<file path="config.mk">
export PLATFORM = ihp-sg13g2
export DESIGN_NAME = audio_stereo_sample_bridge_flat
export DESIGN_NICKNAME = d
export VERILOG_FILES = /design/src/rtl/audio_stereo_sample_bridge_if.sv /design/src/rtl/audio_stereo_sample_bridge.sv /design/src/flat_wrapper.sv
export SDC_FILE = /design/constraint.sdc
export NUM_CORES = 1
export LEC_CHECK = 0
export ABC_CLOCK_PERIOD_IN_PS = 4800
export BUFFER_PORTS_ARGS = -buffer_cell sg13g2_buf_2
export CAP_MARGIN = 15
export CORE_MARGIN = 22
export CORE_UTILIZATION = 50
export CTS_CLUSTER_SIZE = 8
export DETAILED_ROUTE_END_ITERATION = 10
export GPL_TIMING_DRIVEN = 0
export PLACE_DENSITY = 0.69
export SYNTH_ARGS = -nofsm -noshare
export SYNTH_HDL_FRONTEND = slang
export SYNTH_SLANG_ARGS = --single-unit
</file>
<file path="constraint.sdc">
create_clock -name clk_i -period 4.8 [get_ports clk_i]
set_input_delay 1.2 -clock clk_i [delete_from_list [all_inputs] [get_ports clk_i]]
set_output_delay 1.2 -clock clk_i [all_outputs]
set_load 0.01 [all_outputs]
</file>
<file path="src/rtl/audio_stereo_sample_bridge_if.sv">
// DSP-side stream bundle for the stereo bridge: TX pair writes in, RX pair reads out.
// Valid/ready: a transfer happens on a clock edge where valid and ready are both 1.
interface audio_stereo_sample_bridge_if;
  logic [23:0] tx_left_i;
  logic [23:0] tx_right_i;
  logic        tx_valid_i;
  logic        tx_ready_o;
  logic [23:0] rx_left_o;
  logic [23:0] rx_right_o;
  logic        rx_valid_o;
  logic        rx_ready_i;

  modport master (
    output tx_left_i, tx_right_i, tx_valid_i, rx_ready_i,
    input  tx_ready_o, rx_left_o, rx_right_o, rx_valid_o
  );

  modport slave (
    input  tx_left_i, tx_right_i, tx_valid_i, rx_ready_i,
    output tx_ready_o, rx_left_o, rx_right_o, rx_valid_o
  );
endinterface

</file>
<file path="src/rtl/audio_stereo_sample_bridge.sv">
// Stereo sample bridge: pairs ADC slot words into an RX FIFO and feeds DAC slot
// words from a TX FIFO of DSP-written pairs, driven by sample-clock edges.
module audio_stereo_sample_bridge #(
  parameter  int DEPTH = 8,
  localparam int PW    = $clog2(DEPTH),
  localparam int LW    = $clog2(DEPTH) + 1
) (
  input  logic                         clk_i,
  input  logic                         rst_i,
  input  logic                         en_i,
  input  logic                         sample_clk_i,
  input  logic [23:0]                  adc_parallel_data_i,
  output logic [23:0]                  dac_parallel_data_o,
  audio_stereo_sample_bridge_if.slave  bus,
  output logic [LW-1:0]                rx_level_o,
  output logic [LW-1:0]                tx_level_o,
  output logic                         rx_overflow_o,
  output logic                         tx_underrun_o,
  input  logic                         clear_i
);

  logic          sc_q;
  logic          rise;
  logic          fall;
  logic [23:0]   left_hold;
  logic [23:0]   right_hold;
  logic          left_ok;

  logic [47:0]   rx_mem [DEPTH];
  logic [47:0]   tx_mem [DEPTH];
  logic [PW-1:0] rx_wr;
  logic [PW-1:0] rx_rd;
  logic [PW-1:0] tx_wr;
  logic [PW-1:0] tx_rd;

  logic          rx_full;
  logic          rx_empty;
  logic          tx_full;
  logic          tx_empty;
  logic          rx_push_req;
  logic          rx_push;
  logic          rx_pop;
  logic          tx_push;
  logic          tx_pop;

  // sc_q tracks even while disabled so re-enabling never sees a stale edge
  assign rise = en_i & sample_clk_i & ~sc_q;
  assign fall = en_i & ~sample_clk_i & sc_q;

  assign rx_full  = (rx_level_o == LW'(DEPTH));
  assign rx_empty = (rx_level_o == '0);
  assign tx_full  = (tx_level_o == LW'(DEPTH));
  assign tx_empty = (tx_level_o == '0);

  // Fullness is judged on start-of-cycle occupancy, so a same-cycle pop never rescues a push
  assign rx_push_req = rise & left_ok;
  assign rx_push     = rx_push_req & ~rx_full;
  assign rx_pop      = bus.rx_valid_o & bus.rx_ready_i;
  assign tx_push     = bus.tx_valid_i & bus.tx_ready_o;
  assign tx_pop      = rise & ~tx_empty;

  assign bus.tx_ready_o = ~tx_full & ~rst_i;
  assign bus.rx_valid_o = ~rx_empty;

  always_comb begin
    bus.rx_left_o  = '0;
    bus.rx_right_o = '0;
    if (!rx_empty) begin
      bus.rx_left_o  = rx_mem[rx_rd][47:24];
      bus.rx_right_o = rx_mem[rx_rd][23:0];
    end
  end

  always_ff @(posedge clk_i) begin
    if (rx_push) rx_mem[rx_wr] <= {left_hold, adc_parallel_data_i};
    if (tx_push) tx_mem[tx_wr] <= {bus.tx_left_i, bus.tx_right_i};
  end

  always_ff @(posedge clk_i or posedge rst_i) begin
    if (rst_i) begin
      sc_q                <= 1'b0;
      left_hold           <= '0;
      left_ok             <= 1'b0;
      right_hold          <= '0;
      dac_parallel_data_o <= '0;
      rx_wr               <= '0;
      rx_rd               <= '0;
      tx_wr               <= '0;
      tx_rd               <= '0;
      rx_level_o          <= '0;
      tx_level_o          <= '0;
      rx_overflow_o       <= 1'b0;
      tx_underrun_o       <= 1'b0;
    end else begin
      sc_q <= sample_clk_i;

      if (fall) begin
        left_hold <= adc_parallel_data_i;
        left_ok   <= 1'b1;
      end else if (rise) begin
        left_ok <= 1'b0;
      end

      // Underrun still advances the slot with zeros, keeping left/right alignment
      if (rise) begin
        if (tx_empty) begin
          dac_parallel_data_o <= '0;
          right_hold          <= '0;
        end else begin
          dac_parallel_data_o <= tx_mem[tx_rd][47:24];
          right_hold          <= tx_mem[tx_rd][23:0];
        end
      end else if (fall) begin
        dac_parallel_data_o <= right_hold;
      end

      if (rx_push) rx_wr <= rx_wr + PW'(1);
      if (rx_pop)  rx_rd <= rx_rd + PW'(1);
      if (tx_push) tx_wr <= tx_wr + PW'(1);
      if (tx_pop)  tx_rd <= tx_rd + PW'(1);
      rx_level_o <= rx_level_o + LW'(rx_push) - LW'(rx_pop);
      tx_level_o <= tx_level_o + LW'(tx_push) - LW'(tx_pop);

      // Set beats clear when both land on the same edge
      rx_overflow_o <= (rx_overflow_o & ~clear_i) | (rx_push_req & rx_full);
      tx_underrun_o <= (tx_underrun_o & ~clear_i) | (rise & tx_empty);
    end
  end

endmodule

</file>
<file path="src/flat_wrapper.sv">
// flat-port wrapper written by rule: the top's interface ports become plain ports
module audio_stereo_sample_bridge_flat 
#(
  parameter  int DEPTH = 8,
  localparam int PW    = $clog2(DEPTH),
  localparam int LW    = $clog2(DEPTH) + 1
)
  (clk_i, rst_i, en_i, sample_clk_i, adc_parallel_data_i, dac_parallel_data_o, rx_level_o, tx_level_o, rx_overflow_o, tx_underrun_o, clear_i, bus_tx_left_i, bus_tx_right_i, bus_tx_valid_i, bus_rx_ready_i, bus_tx_ready_o, bus_rx_left_o, bus_rx_right_o, bus_rx_valid_o);
  audio_stereo_sample_bridge_if bus_i ();
  input  logic clk_i;
  input  logic rst_i;
  input  logic en_i;
  input  logic sample_clk_i;
  input  logic [23:0] adc_parallel_data_i;
  output logic [23:0] dac_parallel_data_o;
  output logic [LW-1:0] rx_level_o;
  output logic [LW-1:0] tx_level_o;
  output logic rx_overflow_o;
  output logic tx_underrun_o;
  input  logic clear_i;
  input wire logic [$bits(bus_i.tx_left_i)-1:0] bus_tx_left_i;
  input wire logic [$bits(bus_i.tx_right_i)-1:0] bus_tx_right_i;
  input wire logic [$bits(bus_i.tx_valid_i)-1:0] bus_tx_valid_i;
  input wire logic [$bits(bus_i.rx_ready_i)-1:0] bus_rx_ready_i;
  output wire logic [$bits(bus_i.tx_ready_o)-1:0] bus_tx_ready_o;
  output wire logic [$bits(bus_i.rx_left_o)-1:0] bus_rx_left_o;
  output wire logic [$bits(bus_i.rx_right_o)-1:0] bus_rx_right_o;
  output wire logic [$bits(bus_i.rx_valid_o)-1:0] bus_rx_valid_o;
  assign bus_i.tx_left_i = bus_tx_left_i;
  assign bus_i.tx_right_i = bus_tx_right_i;
  assign bus_i.tx_valid_i = bus_tx_valid_i;
  assign bus_i.rx_ready_i = bus_rx_ready_i;
  assign bus_tx_ready_o = bus_i.tx_ready_o;
  assign bus_rx_left_o = bus_i.rx_left_o;
  assign bus_rx_right_o = bus_i.rx_right_o;
  assign bus_rx_valid_o = bus_i.rx_valid_o;
  audio_stereo_sample_bridge #(.DEPTH(DEPTH)) u_core (.clk_i(clk_i), .rst_i(rst_i), .en_i(en_i), .sample_clk_i(sample_clk_i), .adc_parallel_data_i(adc_parallel_data_i), .dac_parallel_data_o(dac_parallel_data_o), .bus(bus_i), .rx_level_o(rx_level_o), .tx_level_o(tx_level_o), .rx_overflow_o(rx_overflow_o), .tx_underrun_o(tx_underrun_o), .clear_i(clear_i));
endmodule
</file>
* Word level (Yosys, flattened, before mapping)
Memories as Yosys holds them, arrays and structs flattened.
Cells that the tools add are included.
** Storage, ports and cells
- Bits of input ports :: 79
- Memories :: 2
- Logic and storage cells :: 64
- Output and inout bits :: 84
- Register bits after elaboration :: 96
- Memory bits (writable) :: 768
** Memories
- u_core.rx_mem :: depth 8, bits a word 48, read ports 1, clocked after memory_dff 0, write ports 1, RTL line audio_stereo_sample_bridge.sv:29 : logic [47:0] rx_mem [DEPTH];
- u_core.tx_mem :: depth 8, bits a word 48, read ports 1, clocked after memory_dff 0, write ports 1, RTL line audio_stereo_sample_bridge.sv:30 : logic [47:0] tx_mem [DEPTH];
** Operators by class
- Mux-type cells :: 12
- Reduce and logical (&&, ||, !) cells :: 3
- Add/subtract/negate cells :: 8
- Equal/unequal tests :: 2
- Bitwise logic cells :: 24
** Operator list (number)
- $mux W24 :: 6
- $and A1 B1 Y1 :: 14
- $add A3 B1 Y3 const B :: 4
- $add A4 B1 Y4 :: 2
- $eq A4 B4 Y1 const B :: 2
- $logic_not A4 Y1 :: 2
- $not A1 Y1 :: 8
- $sub A4 B1 Y4 :: 2
- $mux W1 :: 6
- $or A1 B1 Y1 :: 2
- $reduce_bool A2 Y1 :: 1

* Depth between registers and ports, before layout
- Depth after elaboration :: 6
- Depth in mapped cells :: 10
- Mapped depth without buffers :: 5

* Worst setup path after synthesis
Ideal clock, no wire load.
- Path kind :: input to output
- From :: input rst_i
- To :: output bus_tx_ready_o
- Data required time :: 3600 ps
- Buffers on the path :: 0
- Data arrival time :: 1291 ps
- Setup slack :: 2309 ps
- Stages :: 1
- Cells stage by stage :: a21oi_1
** Between the ends
- Cells in the longest elaborated chain, start to end :: 2
** RTL lines
- start, declared :: RTL line flat_wrapper.sv:11 : input logic rst_i;
- $not A1 Y1 :: RTL line audio_stereo_sample_bridge.sv:62 : assign bus.tx_ready_o = ~tx_full & ~rst_i;
- $and A1 B1 Y1 :: RTL line audio_stereo_sample_bridge.sv:62
- end, declared :: RTL line flat_wrapper.sv:25 : output wire logic [$bits(bus_i.tx_ready_o)-1:0] bus_tx_ready_o;
Every way passes these cells.

* Worst setup path in the final report
- From :: register u_core.rx_rd[0]
- To :: output bus_rx_right_o[16]
** Between the ends
- Cells in the longest elaborated chain, start to end :: 2
** RTL lines
- start, declared :: RTL line audio_stereo_sample_bridge.sv:32 : logic [PW-1:0] rx_rd;
- start signal, assigned :: RTL line audio_stereo_sample_bridge.sv:118 : if (rx_pop) rx_rd <= rx_rd + PW'(1);
- $mem_v2 Z8 W48
- $mux W24 :: RTL line audio_stereo_sample_bridge.sv:68 : if (!rx_empty) begin
- end, declared :: RTL line flat_wrapper.sv:27 : output wire logic [$bits(bus_i.rx_right_o)-1:0] bus_rx_right_o;
Every way passes these cells.

==> metrics.txt <==
status=finished, violations left; violated checks=fanout limit; Worst Clk Skew=between 10 and 15 ps; overflow left after global routing=0; Fin. Hold Viols=0; Pwr Density=around 320 nW/um2; fin nets=about 3,900; PortBufs=89; Vias=24,000; Reg-to-Reg Start=u_core.sc_q$_DFF_PP0_; # rows=100; P_int=approximately 0.022 W; pins over their fanout limit=1; Worst setup startpoint=u_core.rx_rd[0]$_DFFE_PP0P_; Initial Utilization=between 50% and 60%; Hold Path Depth=2; Sink Count=864; CTS buffer count=roughly 130; Post-CTS Setup Bufs=0; CP arrival=2370 ps; die width=between 400 and 500 um; CTS max path bufs=3; total negative slack=0 ps; Fmax achieved=280 MHz; final setup vio count=0; Routed Antenna Nets=0; Syn Std Cell Area=72,200 um2; Psw=~0.006 W; initial antenna violation count=4; root buf cell=buf_16; via/cell ratio=slightly above 6; Die H=between 400 and 500 um; fraction of layout cells with a size suffix above 1=a little under a tenth; synth top area cells=dfrbpq_1, mux2_1, mux4_1; 1st-pass router iterations=4; global-route Metal3 utilization=between 10% and 20%; CP Launch Type=register; CP required=~3600 ps; Slew Limit Headroom=78.8%; placer's final routability congestion estimate=0.503; Crit path largest cell delay=approximately 420 ps; Reg clk slew, reported paths=30 ps; WL/cell=between 30 and 40 um; Period Utilization, post-route=between 70% and 80%; worst skew pair latency=between 300 and 400 ps; Metal2 GRT Util=~28%; DP HPWL=roughly 120,000 um; reg2reg path depth=13; synthesized area per cell=27.4 um2; CTS tree=done; HP Class=reg2reg; IO Pins=163; Post-Synthesis Cells=around 2,600; Tapcell Cnt=0; critical path class=reg2out; Ys Warns=1; worst-path fanout max=8; max-slew violation count=0; DIE AREA=~180,000 um2; Seq cells post-synth=between 800 and 900; Worst IR Drop VDD=10.9 mV; Cell variety after synth=33; post-synth top area cell=dfrbpq_1; R2R Setup Slk=2290 ps; Lkg Pwr=roughly 4300 nW; gr busiest metal=Metal2; crit path capture type=output port; Hold EP=u_core.right_hold[3]$_DFFE_PP0P_; Comb power frac=approximately 26%; Seq/Total Area, Yosys=between 50% and 60%; CTS-repair resized insts=0; post-placement cell count=3,726; MaxCap Viol Count=0; share of the synthesized area in the top cell type=approximately three fifths; worst reg2reg path endpoint=u_core.rx_mem[2][44]$_DFFE_PP_; Worst-Margin Slew=approximately 530 ps; core area=~140,000 um2; DRT iter0 DRCs=between 1,000 and 1,500; largest net degree at the start of global routing=17; Metal4 GRT Util=less than 1%; Min Clock Period, post-route=about 3600 ps; most common cell after layout, fill and taps aside=dfrbpq_1; Hold Startpoint=u_core.right_hold[3]$_DFFE_PP0P_; # fillers=roughly 6,700; Residual DRC=0; CTS H-tree depth=4; vias in the first global route=about 26,000; antenna cells=0; Sw Share=between 20 and 25%; leading cell types in the layout, fill and taps excluded=dfrbpq_1, mux2_1, tiehi; Routed WL=approximately 150,000 um; worst-path cell chain=buf_1 -> buf_2 -> buf_1 -> buf_2 -> buf_1 -> mux4_1 -> nand2_1 -> a21oi_1 -> buf_2; Syn-to-layout area delta=19.3%; RSZ-0062 raised after global routing=no; WP buf/inv=6; CP delay by family, top=buffers and inverters; Reg power frac=52.8%; Layout Cells excl Fill=3,855; Global Route Usage Sum=between 10% and 20%; Clock power frac=21.7%; first-pass GRT wire length=roughly 220,000 um; Post-CTS Hold Fix Bufs=0; slowest stage cell, crit path=buf_1
==> per-layer routing <==
metal   wire [um]  up-vias  share of wire [%]
Metal2      85200    11500                 56
Metal4       4020        6                2.6
Metal3      62900      436                 41
Metal1          -    12100                  -
Metal5         49        -              0.032
==> worst max path at each step <==
stage | to | slack, ps | depth (start not counted)
2_1_floorplan | u_core.dac_parallel_data_o[0]$_DFFE_PP0P_ | 1740 | 1
3_3_place_gp | u_core.left_hold[14]$_DFFE_PP0P_ | 920 | 2
3_5_place_dp | u_core.rx_mem[2][45]$_DFFE_PP_ | 1210 | 14
4_1_cts | bus_rx_right_o[17] | 1140 | 9
5_1_grt | bus_rx_right_o[16] | 1020 | 9
6_report | bus_rx_right_o[16] | 1230 | 9
==> logic make-up (layout without fill, tap and decap cells) <==
family,after synthesis,count (layout),synth area share [%]
AOI/OAI and AO/OA,168,168,2.14
xor gates and xnor gates,15,15,0.301
buffers and inverters,318,768,5.22
DFF,864,864,58.6
muxes,1009,1009,30.6
other,1,768,0.0100
and+or+nand+nor,263,263,3.10
==> Yosys cell counts <==
cell type and n:
or2_1 3, nand4_1 10, xnor2_1 14, a21oi_1 104
xor2_1 1, a221oi_1 1, and3_1 1, nor2_1 13
a22oi_1 2, buf_1 163, inv_1 12, and2_1 2
or4_1 1, nor2_2 1, a21oi_2 1, a21o_1 2
nand2_1 106, buf_4 40, mux4_1 192, nor2b_1 52
and4_1 4, buf_16 11, buf_2 50, nand2b_1 53
dfrbpq_1 864, o21ai_1 58, nand3_1 5, nor4_1 5
mux2_1 817, nor3_1 4, nand3b_1 3, buf_8 42
tiehi 1
==> through the flow <==
step	util, %	hold slack [ps]	area [um2]	total power (W)	setup slack, ps
3_5_place_dp	56.0	280	80300	0.0217	1210
4_1_cts	60.0	287	86200	0.0277	1140
3_3_place_gp	54.8	278	78600	0.0211	925
5_1_grt	60.0	307	86200	0.0285	1020
6_report	60.0	283	86200	0.0276	1230
2_1_floorplan	-	262	77800	0.0193	1740
==> area by class of cell <==
type	count	area, um2	share of cell area, %
buffer	306	3710	4.30
timing repair buffer	321	2490	2.89
tie	768	5570	6.47
sequential	864	42300	49.1
clock buffer	129	5850	6.79
inverter	12	65.3	0.0758
multi-input combinational	1455	26100	30.3
==> power by group through the flow <==
stage / registers (W) / logic [W] / clock network, W
after floorplan: 0.0142 / 0.00510 / 0
after global placement: 0.0145 / 0.00659 / 0
after detailed placement: 0.0147 / 0.00701 / 0
after CTS: 0.0146 / 0.00706 / 0.00601
after global routing: 0.0148 / 0.00751 / 0.00626
final: 0.0146 / 0.00703 / 0.00599
==> registers in the layout, indices dropped and copies added (netlist names) <==
register / flops
u_core.rx_overflow_o: 1
u_core.tx_level_o: 4
u_core.left_ok: 1
u_core.tx_underrun_o: 1
u_core.right_hold: 24
u_core.rx_mem: 384
u_core.sc_q: 1
u_core.rx_wr: 3
u_core.tx_rd: 3
u_core.tx_wr: 3
u_core.left_hold: 24
u_core.rx_rd: 3
u_core.rx_level_o: 4
u_core.tx_mem: 384
u_core.dac_parallel_data_o: 24
==> tightest hold or removal path: cells and delay by family, from the launching register on <==
kind	cells	cell delay (ps)
AOI/OAI and AO/OA	1	40
DFF	1	170
and+or+nand+nor	1	40
Note: power is estimated with default switching activity, not from simulation.
